$ cat src/rtl/orv64_div.sv
// orv64_div - iterative radix-2 restoring integer divider for the ORV64 execute stage.
// Implements DIV/DIVU/REM/REMU and DIVW/DIVUW/REMW/REMUW with RISC-V divide-by-zero
// and signed-overflow results. Operands are converted to magnitudes on accept, N
// restoring iterations produce quotient and remainder, and a fix-up cycle restores
// signs and selects the result.
//
// Optional feature: define ORV64_DIV_FAST_SPECIAL_EN to finish divide-by-zero,
// signed overflow and |dividend| < |divisor| directly on accept (complete at T+1).
//
// Ports:
//   clk          clock
//   rst_n        synchronous active-low reset
//   start_pulse  request, accepted only when idle and not killed
//   kill         flush, aborts any operation without a complete
//   rs1, rs2     dividend, divisor (only sampled in the accept cycle)
//   is_signed    signed operation
//   is_rem       return remainder instead of quotient
//   is_word      32-bit W form, result sign-extended from bit 31
//   rd           result, held until the next complete
//   complete     one-cycle pulse, rd valid
//   busy         operation in progress (state != IDLE)
module orv64_div #(
  parameter int XLEN = 64
) (
  input  logic            clk,
  input  logic            rst_n,
  input  logic            start_pulse,
  input  logic            kill,
  input  logic [XLEN-1:0] rs1,
  input  logic [XLEN-1:0] rs2,
  input  logic            is_signed,
  input  logic            is_rem,
  input  logic            is_word,
  output logic [XLEN-1:0] rd,
  output logic            complete,
  output logic            busy
);

  localparam int HX = XLEN / 2;

  typedef enum logic [1:0] {
    IDLE = 2'd0,
    ITER = 2'd1,
    FIX  = 2'd2,
    DONE = 2'd3
  } state_t;

  state_t            r_state;
  state_t            w_next;
  logic [XLEN-1:0]   r_rem;
  logic [XLEN-1:0]   r_quo;
  logic [XLEN-1:0]   r_div;
  logic [6:0]        r_cnt;
  logic              r_word;
  logic              r_is_rem;
  logic              r_neg_q;
  logic              r_neg_r;
  logic [XLEN-1:0]   r_rd;

  // Operand preparation (accept cycle): W forms extend bit HX-1 first.
  logic [XLEN-1:0]   w_a;
  logic [XLEN-1:0]   w_b;
  logic              w_a_neg;
  logic              w_b_neg;
  logic [XLEN-1:0]   w_a_mag;
  logic [XLEN-1:0]   w_b_mag;
  logic              w_accept;
  logic              w_fast;
  logic [XLEN-1:0]   w_fast_res;

  assign w_a = is_word ? {{HX{is_signed & rs1[HX-1]}}, rs1[HX-1:0]} : rs1;
  assign w_b = is_word ? {{HX{is_signed & rs2[HX-1]}}, rs2[HX-1:0]} : rs2;
  assign w_a_neg = is_signed & w_a[XLEN-1];
  assign w_b_neg = is_signed & w_b[XLEN-1];
  assign w_a_mag = w_a_neg ? (~w_a + {{(XLEN-1){1'b0}}, 1'b1}) : w_a;
  assign w_b_mag = w_b_neg ? (~w_b + {{(XLEN-1){1'b0}}, 1'b1}) : w_b;
  assign w_accept = start_pulse & ~kill;

`ifdef ORV64_DIV_FAST_SPECIAL_EN
  logic            w_dz;
  logic            w_ovf;
  logic            w_small;
  logic [XLEN-1:0] w_fast_raw;

  assign w_dz    = (w_b == {XLEN{1'b0}});
  assign w_ovf   = is_signed & (w_b == {XLEN{1'b1}}) &
                   (is_word ? (w_a[HX-1:0] == {1'b1, {(HX-1){1'b0}}})
                            : (w_a == {1'b1, {(XLEN-1){1'b0}}}));
  assign w_small = (w_a_mag < w_b_mag);
  assign w_fast  = w_dz | w_ovf | w_small;

  // Fast-path result: dz -> q=-1,r=a; ovf -> q=a,r=0; small -> q=0,r=a.
  always_comb begin
    w_fast_raw = {XLEN{1'b0}};
    if (w_dz) begin
      w_fast_raw = is_rem ? w_a : {XLEN{1'b1}};
    end else if (w_ovf) begin
      w_fast_raw = is_rem ? {XLEN{1'b0}} : w_a;
    end else begin
      w_fast_raw = is_rem ? w_a : {XLEN{1'b0}};
    end
  end
  assign w_fast_res = is_word ? {{HX{w_fast_raw[HX-1]}}, w_fast_raw[HX-1:0]} : w_fast_raw;
`else
  assign w_fast     = 1'b0;
  assign w_fast_res = {XLEN{1'b0}};
`endif

  // One restoring step: shift in next dividend bit, trial-subtract divisor.
  logic [XLEN:0]     w_shift;
  logic [XLEN:0]     w_diff;
  logic              w_last;
  assign w_shift = {r_rem, r_quo[XLEN-1]};
  assign w_diff  = w_shift - {1'b0, r_div};
  assign w_last  = (r_cnt == (r_word ? 7'(HX - 1) : 7'(XLEN - 1)));

  // Sign fix-up and result selection; a zero divisor leaves q = all ones of N bits.
  logic [XLEN-1:0]   w_q;
  logic [XLEN-1:0]   w_r;
  logic [XLEN-1:0]   w_sel;
  logic [XLEN-1:0]   w_res;
  assign w_q   = r_neg_q ? (~r_quo + {{(XLEN-1){1'b0}}, 1'b1}) : r_quo;
  assign w_r   = r_neg_r ? (~r_rem + {{(XLEN-1){1'b0}}, 1'b1}) : r_rem;
  assign w_sel = r_is_rem ? w_r : w_q;
  assign w_res = r_word ? {{HX{w_sel[HX-1]}}, w_sel[HX-1:0]} : w_sel;

  // State register.
  always_ff @(posedge clk) begin
    if (!rst_n) begin
      r_state <= IDLE;
    end else begin
      r_state <= w_next;
    end
  end

  // Next-state logic; kill returns to IDLE from any state.
  always_comb begin
    w_next = r_state;
    case (r_state)
      IDLE: begin
        if (w_accept) begin
          w_next = w_fast ? DONE : ITER;
        end else begin
          w_next = IDLE;
        end
      end
      ITER: begin
        if (kill) begin
          w_next = IDLE;
        end else if (w_last) begin
          w_next = FIX;
        end else begin
          w_next = ITER;
        end
      end
      FIX: begin
        if (kill) begin
          w_next = IDLE;
        end else begin
          w_next = DONE;
        end
      end
      DONE:    w_next = IDLE;
      default: w_next = IDLE;
    endcase
  end

  // Output decode from the state register.
  always_comb begin
    complete = 1'b0;
    busy     = 1'b1;
    case (r_state)
      IDLE:    busy = 1'b0;
      DONE:    complete = 1'b1;
      default: begin
        complete = 1'b0;
        busy     = 1'b1;
      end
    endcase
  end

  // Datapath registers.
  always_ff @(posedge clk) begin
    if (!rst_n) begin
      r_rem    <= {XLEN{1'b0}};
      r_quo    <= {XLEN{1'b0}};
      r_div    <= {XLEN{1'b0}};
      r_cnt    <= 7'd0;
      r_word   <= 1'b0;
      r_is_rem <= 1'b0;
      r_neg_q  <= 1'b0;
      r_neg_r  <= 1'b0;
      r_rd     <= {XLEN{1'b0}};
    end else begin
      case (r_state)
        IDLE: begin
          if (w_accept) begin
            r_rem    <= {XLEN{1'b0}};
            // W forms: dividend placed in the top half so its msb leads the shift.
            r_quo    <= is_word ? {w_a_mag[HX-1:0], {HX{1'b0}}} : w_a_mag;
            r_div    <= w_b_mag;
            r_cnt    <= 7'd0;
            r_word   <= is_word;
            r_is_rem <= is_rem;
            // Zero divisor keeps the all-ones quotient unsigned.
            r_neg_q  <= (w_a_neg ^ w_b_neg) & (w_b != {XLEN{1'b0}});
            r_neg_r  <= w_a_neg;
            if (w_fast) begin
              r_rd <= w_fast_res;
            end
          end
        end
        ITER: begin
          r_cnt <= r_cnt + 7'd1;
          if (!w_diff[XLEN]) begin
            r_rem <= w_diff[XLEN-1:0];
            r_quo <= {r_quo[XLEN-2:0], 1'b1};
          end else begin
            r_rem <= w_shift[XLEN-1:0];
            r_quo <= {r_quo[XLEN-2:0], 1'b0};
          end
        end
        FIX: begin
          if (!kill) begin
            r_rd <= w_res;
          end
        end
        default: begin
          r_cnt <= r_cnt;
        end
      endcase
    end
  end

  assign rd = r_rd;

endmodule

$ cat config.mk
export PLATFORM = ihp-sg13g2
export DESIGN_NAME = orv64_div
export DESIGN_NICKNAME = d
export VERILOG_FILES = /design/src/rtl/orv64_div.sv
export SDC_FILE = /design/constraint.sdc
export NUM_CORES = 1
export LEC_CHECK = 0
export BUFFER_PORTS_ARGS = -buffer_cell sg13g2_buf_2
export CORE_MARGIN = 24
export CORE_UTILIZATION = 40
export CTS_BUF_LIST = sg13g2_buf_4 sg13g2_buf_8
export CTS_CLUSTER_DIAMETER = 200
export CTS_CLUSTER_SIZE = 6
export DETAILED_ROUTE_END_ITERATION = 8
export SLEW_MARGIN = 20
export SYNTH_ARGS = -nofsm -noshare
export SYNTH_HDL_FRONTEND = slang
export SYNTH_SLANG_ARGS = --single-unit
export TNS_END_PERCENT = 30
$ cat constraint.sdc
create_clock -name clk -period 3.63 [get_ports clk]
set_input_delay 0.363 -clock clk [delete_from_list [all_inputs] [get_ports clk]]
set_output_delay 0.363 -clock clk [all_outputs]
set_load 0.01 [all_outputs]
==> impl_metrics.toml, run 1 <==
[timing]
clock.fmax_mhz = 304
hold_viol_final = 0
rsz0062_at_grt = "no"
slew_viol_final = 0
fin_skew_ps = 18.1
finalSetupViolCount = 0
fin_setup_tns_ps = 0
worst_pin_slew_ps = 550
fanout_violations = 0
min_period_ps = 3280
relSlewSlack_pct = 78.1
fin_crit_sh_pct = 90.5

[logic_synthesis]
syn_area_per_cell_um2 = 12.6
synth_cell_type_count = 38
seq_area_frac_synth_pct = 30.1
synth_cells = 3484
ys_seq_elements = 269
netlist_area_um2 = 43800
ys_warn_count = 1

[worst_hold_path]
hp-start = "is_rem"
hp-class = "primary input to flop"

[power]
swShare_pct = 35.5
p_leak_nw = 3930
pwr-share-clk_pct = 18.0
max-vdd-ir-drop_uv = 18500
power_frac_comb_pct = 42.8
p_sw_w = 0.00403
cellPowerDensity_nw_per_um2 = 242
seq_power_share_pct = 39.1
power.internal_w = 0.00731

[global_route]
grt_pass1_wl_mm = 171
grt-ovfl-total = 0
grt_max_degree = 9
grt_antenna_before_repair = 0
grt_usage_pct = 10.3
grt_pass1_vias = 23600

[floorplan]
start_util_pct = 40.8
ioPinCount = 201
die_area_um2 = 144000
num_rows = 86
die_x_um = 379
nWellTaps = 0
die_height_um = 379
core_area_um2 = 108000

[clock_tree]
clockRootBuffer = "buf_8"
cts_hold_buffers = 0
path_clk_slew_ps = 30
cts_tree = "done"
cts_sinks = 269
insertion_delay_ps = 330
cts_max_level = 3
clk_path_buf_depth = 3
cts_made_buffers = 54

[final_layout]
fin_nets = 3955
layout_common_cells = "384 x o21ai_1, 379 x nor2_1, 340 x nand2_1"
drive_above_1_share_pct = 7.85
multi_input_comb_area_um2 = 25700
area_delta_synth_final_pct = 6.73
nFillCells = 6935
final_common_cell = "o21ai_1"
fin_area_um2 = 46800
seqCellArea_um2 = 13200
antennaDiodeCount = 0

[place]
place_congestion = 0.575
hpwlAfterDp_mm = 97.3
io_buffers = 200
post_dp_cell_area_um2 = 45400

[drt]
ant_nets = 0
first_pass_iters = 5
viasPerCell = 6.32
routed_wl_mm = 117
drc = 0
routed-via-count = 24200
wl_per_cell_um = 30.6
drtIter0Drc = 1549

[worst_setup_path]
worstReg2RegStart = "r_rem[3]$_SDFFE_PN0P_"
end_kind = "flop"
r2r_setup_slack_ps = 350
startpoint = "r_rem[3]$_SDFFE_PN0P_"
start_kind = "flop"
reg2reg_depth = 18
critPathRequiredTime_ps = 3830
worst-path-max-fanout = 8
arrival_ps = 3490
endpoint = "r_rem[58]$_SDFFE_PN0P_"
path_class = "flop to flop"
timing.rr.end = "r_rem[58]$_SDFFE_PN0P_"

[outcome]
status = "completed"

[run]
drv_cap = 0
[cells in the mapped netlist, drive strengths merged]
cell type	number	area share, %
a21o	33	0.96
a21oi	300	6.2
a221oi	62	2.1
a22oi	88	2.2
and2	62	1.3
and3	15	0.43
and4	9	0.30
buf	473	9.8
dfrbpq	269	30
inv	116	1.4
mux2	7	0.29
nand2	344	5.7
nand2b	117	2.4
nand3	72	1.5
nand3b	19	0.55
nand4	38	0.94
nor2	384	6.4
nor2b	97	2.0
nor3	119	2.5
nor4	53	1.7
o21ai	384	7.9
or2	50	1.0
or3	26	0.75
or4	19	0.63
tiehi	1	0.017
xnor2	241	8.0
xor2	86	2.8
[worst min-delay path by stage]
stage	endpoint	slack, ps	depth (start not counted)
floorplan	r_cnt[6]$_SDFFE_PN0P_	290	2
global placement	rd[57]$_SDFFE_PN0P_	280	2
detailed placement	rd[6]$_SDFFE_PN0P_	290	2
CTS	r_is_rem$_SDFFE_PN0P_	190	3
global route	r_is_rem$_SDFFE_PN0P_	210	3
finish	r_is_rem$_SDFFE_PN0P_	230	3
[metal layers]
metal | track usage (%) | vias up | wire length [um]
Metal3 | 17.6 | 700 | 54600
Metal5 | 0 | - | 39
Metal2 | 23.8 | 11300 | 56400
Metal4 | 0.642 | 6 | 5930
Metal1 | - | 12200 | -
[critical path: stages (launching register included)]
cell,delay [ps]
dfrbpq_1,250
nand2b_1,130
a21o_1,150
a21o_1,140
o21ai_1,230
nand2_1,170
a221oi_1,230
buf_8,130
o21ai_1,100
o21ai_1,210
a221oi_1,200
buf_1,110
o21ai_1,120
and4_1,330
buf_2,210
buf_1,180
nor4_1,80
nor2_1,80
nand4_1,110
[cells by family (layout without fill, tap and decap cells)]
family                 count (synthesis)  after routing  synth area share [%]
other                                  1            269                0.0166
multiplexers                           7              7                 0.290
flip-flops                           269            269                  30.1
AND/OR/NAND/NOR                     1424           1424                  28.2
buffers and inverters                589            659                  11.2
AO/OA/AOI/OAI                        867            867                  19.4
XOR/XNOR                             327            327                  10.8
[power by group through the flow]
stage          Sequential [W]  Clock [W]  Combinational, W
5_1_grt               0.00446    0.00219           0.00530
4_1_cts               0.00444    0.00206           0.00475
6_report              0.00444    0.00205           0.00486
2_1_floorplan         0.00431          0           0.00432
3_3_place_gp          0.00447          0           0.00468
3_5_place_dp          0.00448          0           0.00472
[area by class of cell]
class,instances,share of cell area (%)
repair buffers,485,8.42
multi-input cells,2625,55.0
tie cells,269,4.17
clock buffers,57,2.87
clock inverters,1,0.0116
inverters,116,1.35
flip-flops and latches,269,28.2
[flip-flops by register name (all words and copies together), names as in the netlist]
name      count
r_cnt         7
r_div        64
r_is_rem      1
r_neg_q       1
r_neg_r       1
r_quo        64
r_rem        64
r_state       2
r_word        1
rd           64
[through the flow]
stage	std cells	total power, W	utilization (%)	setup slack (ps)	hold WS [ps]
3_5_place_dp	3760	0.00919	42.2	259	288
5_1_grt	3822	0.0119	43.5	43.1	207
2_1_floorplan	3752	0.00863	-	1030	287
3_3_place_gp	3760	0.00916	42.2	410	284
6_report	3822	0.0113	43.5	345	235
4_1_cts	3818	0.0112	43.5	234	191
[what timing repair did]
action,in CTS,in global routing
resized for setup,0,0
setup endpoints to repair,0,17
setup buffers,0,4
Power figures use the tool's default switching activity.
==> run 2: changes to the inputs <==
Settings changed: CTS_CLUSTER_DIAMETER 200 to unset, RECOVER_POWER set to 50.
==> run 2 against run 1 <==
Cell area shrank 0.43%. Clock power is essentially flat. Highest routed layer unchanged. Clock skew down 3.5 ps. Critical endpoint unchanged. Core utilization down 0.19 points. Largest cell class unchanged. Power about the same.
==> impl_metrics.toml, run 2 (synthesis gave the netlist of run 1 again) <==
[timing]
min_period_ps = 3250
layout_setup_ws_ps = 384
finalSetupViolCount = 0
relSlewSlack_pct = 78.1
fanout_violations = 0
rsz0062_at_grt = "no"
clock.fmax_mhz = 308
fin_skew_ps = 14.5
slew_viol_final = 0
hold_viol_final = 0
worst_pin_slew_ps = 550
fin_crit_sh_pct = 89.4
fin_setup_tns_ps = 0

[worst_setup_path]
critPathSlowestCell = "and4_1"
max_stage_delay_ps = 300
critPathRequiredTime_ps = 3830
path_cells = "xnor2_1 -> nand4_1 -> nor4_1 -> o21ai_1 -> nand2_1 -> a221oi_1 -> buf_8 -> o21ai_1 -> o21ai_1 -> a221oi_1 -> or4_1 -> and4_1 -> buf_2 -> buf_1 -> nor4_1 -> nor2_1 -> nand4_1"
start_kind = "flop"
arrival_ps = 3440
critPathTopFamily = "simple AND/OR/NAND/NOR gates"
critPathBufInv = 3
end_kind = "flop"
path_class = "flop to flop"
critPathMostFrequentCell = "o21ai_1"
worst-path-max-fanout = 8

[clock_tree]
insertion_delay_ps = 330
cts_tree = "done"
path_clk_slew_ps = 30
cts_sinks = 269
clockRootBuffer = "buf_8"
cts_max_level = 3
clk_path_buf_depth = 3
cts_resized = 0
cts_made_buffers = 55

[final_layout]
multi_input_comb_area_um2 = 25700
nFillCells = 6965
layout_common_cells = "384 x o21ai_1, 381 x nor2_1, 348 x buf_1"
fin_area_um2 = 46600
fin_nets = 3955
final_common_cell = "o21ai_1"
seqCellArea_um2 = 13200
area_delta_synth_final_pct = 6.26
drive_above_1_share_pct = 5.73
antennaDiodeCount = 0

[power]
cellPowerDensity_nw_per_um2 = 244
pwr-share-clk_pct = 18.1
power_frac_comb_pct = 42.8
swShare_pct = 35.6
p_sw_w = 0.00403
p_leak_nw = 3930
power.internal_w = 0.00731
seq_power_share_pct = 39.1
max-vdd-ir-drop_uv = 18700

[drt]
routed_wl_mm = 117
drtIter0Drc = 1507
viasPerCell = 6.33
routed-via-count = 24200
first_pass_iters = 5
wl_per_cell_um = 30.5
ant_nets = 0
drc = 0

[floorplan]
die_height_um = 379
die_x_um = 379
nWellTaps = 0
core_area_um2 = 108000
die_area_um2 = 144000
ioPinCount = 201
num_rows = 86
start_util_pct = 40.8

[global_route]
grt_max_degree = 9
grt_pass1_wl_mm = 171
grt_usage_pct = 10.3
grt-ovfl-total = 0
grt_antenna_before_repair = 0
grt_pass1_vias = 23600

[place]
post_dp_cell_area_um2 = 45400
hpwlAfterDp_mm = 97.3
place_congestion = 0.575
io_buffers = 200
place_ws_ps = 259

[worst_hold_path]
hp-class = "primary input to flop"

[outcome]
status = "completed"

[run]
drv_cap = 0
[run 2: worst reg2reg max path: cells and delay by family (launching register included)]
kind | cells | stage delay [ps]
xor+xnor | 1 | 170
flops | 1 | 280
simple gates | 8 | 1270
buf+inv | 3 | 510
compound gates | 5 | 900
[run 2: final cells by class]
cell class                      count  share of cell area, %
Clock buffer                       57                   2.89
Clock inverter                      4                 0.0584
Inverter                          116                   1.36
Multi-Input combinational cell   2625                   55.1
Sequential cell                   269                   28.3
Tie cell                          269                   4.19
Timing Repair Buffer              484                   8.16
[run 2: timing repair]
item	in CTS	in global routing
setup buffers	0	3
setup endpoints to repair	0	16
hold buffers	0	0
hold endpoints to repair	0	0
[run 2: worst paths after layout]
check                               from                      to  slack (ps)  cells past startpoint
setup / recovery  r_rem[10]$_SDFFE_PN0P_  r_rem[58]$_SDFFE_PN0P_         380                     17
hold / removal                    is_rem   r_is_rem$_SDFFE_PN0P_         230                      3
setup reg to reg  r_rem[10]$_SDFFE_PN0P_  r_rem[58]$_SDFFE_PN0P_         380                     17
hold reg to reg       rd[6]$_SDFFE_PN0P_      rd[6]$_SDFFE_PN0P_         290                      2
[run 2: metrics by stage]
stage,hold slack [ps],utilization (%),power [W],std cells
2_1_floorplan,287,-,0.00863,3752
6_report,233,43.3,0.0113,3824
3_5_place_dp,288,42.2,0.00919,3760
4_1_cts,188,43.5,0.0113,3821
5_1_grt,192,43.3,0.0119,3824
3_3_place_gp,284,42.2,0.00916,3760
[run 2: metal layers]
| layer | routed length (um) | global-route usage, % | vias up |
|---|---|---|---|
| Metal3 | 54300 | 17.5 | 717 |
| Metal5 | 51 | 0 | - |
| Metal1 | - | - | 12200 |
| Metal2 | 56700 | 23.9 | 11300 |
| Metal4 | 5720 | 0.589 | 12 |
[run 2: power by group through the flow]
stage	Sequential, W	Clock (W)	Combinational (W)
finish	0.00444	0.00205	0.00485
detailed placement	0.00448	0	0.00472
CTS	0.00444	0.00207	0.00475
floorplan	0.00431	0	0.00432
global route	0.00446	0.00219	0.00530
global placement	0.00447	0	0.00468
==> run 3: changes to the inputs <==
Settings changed: CTS_BUF_LIST sg13g2_buf_4 sg13g2_buf_8 to unset.
==> run 3 against run 2 <==
Via count shrank 0.29%. Sequential power is essentially flat. Sequential cell count is the same. Worst hold slack gained 36 ps. Die area is the same. Power grew 12%. Clock skew shrank 3.4 ps. Critical path depth grew 1. Non-clock buffer count grew 1. Largest power group unchanged. Global-route usage is essentially flat. First-iteration DRC count shrank 2.6%.
==> impl_metrics.toml, run 3 (synthesis gave the netlist of run 1 again) <==
[worst_setup_path]
max_stage_delay_ps = 310
critPathSlowestCell = "and4_1"
reg2reg_depth = 18
start_kind = "flop"
end_kind = "flop"
critPathRequiredTime_ps = 3780
critPathMostFrequentCell = "o21ai_1"
r2r_setup_slack_ps = 340
arrival_ps = 3440
path_class = "flop to flop"
path_cells = "nand2b_1 -> a21o_1 -> a21o_1 -> o21ai_1 -> nand2_1 -> a221oi_1 -> buf_8 -> o21ai_1 -> o21ai_1 -> a221oi_1 -> buf_1 -> o21ai_1 -> and4_1 -> buf_2 -> buf_1 -> nor4_1 -> nor2_1 -> nand4_1"
worst-path-max-fanout = 8
timing.rr.end = "r_rem[58]$_SDFFE_PN0P_"
worstReg2RegStart = "r_rem[3]$_SDFFE_PN0P_"

[timing]
finalSetupViolCount = 0
fin_worst_hold_slack_ps = 269
rsz0062_at_grt = "no"
fin_crit_sh_pct = 90.5
fin_setup_tns_ps = 0
fanout_violations = 0
min_period_ps = 3290
slew_viol_final = 0
hold_viol_final = 0
worst_pin_slew_ps = 563
fin_skew_ps = 11.1
relSlewSlack_pct = 77.6
clock.fmax_mhz = 304

[final_layout]
layout_common_cells = "384 x o21ai_1, 380 x nor2_1, 349 x buf_1"
area_delta_synth_final_pct = 9.07
final_common_cell = "o21ai_1"
fin_nets = 3955
nFillCells = 6857
fin_area_um2 = 47800
antennaDiodeCount = 0
drive_above_1_share_pct = 5.73
multi_input_comb_area_um2 = 25700
seqCellArea_um2 = 13200

[floorplan]
num_rows = 86
die_height_um = 379
die_x_um = 379
core_area_um2 = 108000
ioPinCount = 201
start_util_pct = 40.8
nWellTaps = 0
die_area_um2 = 144000

[worst_hold_path]
hp-class = "primary input to flop"
whs_path_depth = 3
hp-start = "is_rem"
whs_endpoint = "r_is_rem$_SDFFE_PN0P_"

[global_route]
grt-ovfl-total = 0
grt_antenna_before_repair = 0
grt_pass1_wl_mm = 172
grt_pass1_vias = 23700
grt_max_degree = 9
grt_usage_pct = 10.4

[drt]
drt-metal2-wl_mm = 56.5
viasPerCell = 6.31
wl_per_cell_um = 30.6
routed_wl_mm = 117
metal3_length_mm = 54.5
wl_metal4_mm = 5.93
drc = 0
drtIter0Drc = 1468
ant_nets = 0
routed-via-count = 24100
first_pass_iters = 5

[place]
post_dp_cell_area_um2 = 45400
hpwlAfterDp_mm = 97.3
io_buffers = 200
place_congestion = 0.575

[power]
cellPowerDensity_nw_per_um2 = 265
p_leak_nw = 3900
max-vdd-ir-drop_uv = 11100

[clock_tree]
cts_made_buffers = 54
cts_sinks = 269
cts_max_level = 3
path_clk_slew_ps = 30
insertion_delay_ps = 290
cts_tree = "done"
cts_hold_buffers = 0
clk_path_buf_depth = 3
clockRootBuffer = "buf_16"

[outcome]
status = "completed"

[run]
drv_cap = 0
## run 3: cell types whose count changed in the layout (fill, tap and decap cells not counted)
| cell | change |
|---|---|
| buf_1 | +1 |
| buf_16 | +57 |
| buf_8 | -57 |
| inv_1 | -2 |
| inv_4 | -1 |
| nor2_1 | -1 |
| nor2_2 | +1 |
## run 3: power by group
group / internal (W) / switching [W]
logic: 0.00190 / 0.00294
registers: 0.00426 / 0.000188
clock network: 0.00228 / 0.00109
total: 0.00844 / 0.00422
## run 3: how the worst max path moves through the flow
stage / from / end / slack, ps / depth (start not counted)
4_1_cts: r_rem[3]$_SDFFE_PN0P_ / r_rem[58]$_SDFFE_PN0P_ / 220 / 16
3_3_place_gp: r_rem[3]$_SDFFE_PN0P_ / r_rem[62]$_SDFFE_PN0P_ / 410 / 16
6_report: r_rem[3]$_SDFFE_PN0P_ / r_rem[58]$_SDFFE_PN0P_ / 340 / 18
3_5_place_dp: r_rem[3]$_SDFFE_PN0P_ / r_rem[3]$_SDFFE_PN0P_ / 260 / 16
5_1_grt: r_rem[3]$_SDFFE_PN0P_ / r_rem[58]$_SDFFE_PN0P_ / 30 / 18
2_1_floorplan: r_quo[0]$_SDFFE_PN0P_ / rd[63]$_SDFFE_PN0P_ / 1030 / 21
## run 3: stage by stage
| stage | power (W) | instances | utilization (%) | setup slack, ps |
|---|---|---|---|---|
| floorplan | 0.00863 | 3752 | - | 1030 |
| global placement | 0.00916 | 3760 | 42.2 | 410 |
| detailed placement | 0.00919 | 3760 | 42.2 | 259 |
| CTS | 0.0126 | 3818 | 44.6 | 218 |
| global route | 0.0133 | 3822 | 44.5 | 25.5 |
| finish | 0.0127 | 3822 | 44.5 | 344 |
## run 3: cell type report
cell class              count  share of cell area (%)
inverters                 116                    1.32
flip-flops and latches    269                    27.6
repair buffers            485                    7.97
multi-input cells        2625                    53.7
clock buffers              57                    5.41
clock inverters             1                  0.0114
tie cells                 269                    4.08
## run 3: critical path, delay by kind of cell, from the launching register on
family | cells | cell delay, ps
buffers and inverters | 4 | 630
DFF | 1 | 250
AOI/OAI and AO/OA | 8 | 1380
and+or+nand+nor | 6 | 900
## run 3: repair_timing
action	4_1_cts	5_1_grt
endpoints found under the hold margin	0	0
setup buffers	0	4
gates resized for setup	0	0
setup endpoints to repair	0	19
## run 3: routing by layer
layer | global-route usage (%) | part of all wire, %
Metal2 | 23.9 | 48
Metal3 | 17.6 | 47
Metal4 | 0.695 | 5.1
Metal5 | 0 | 0.085
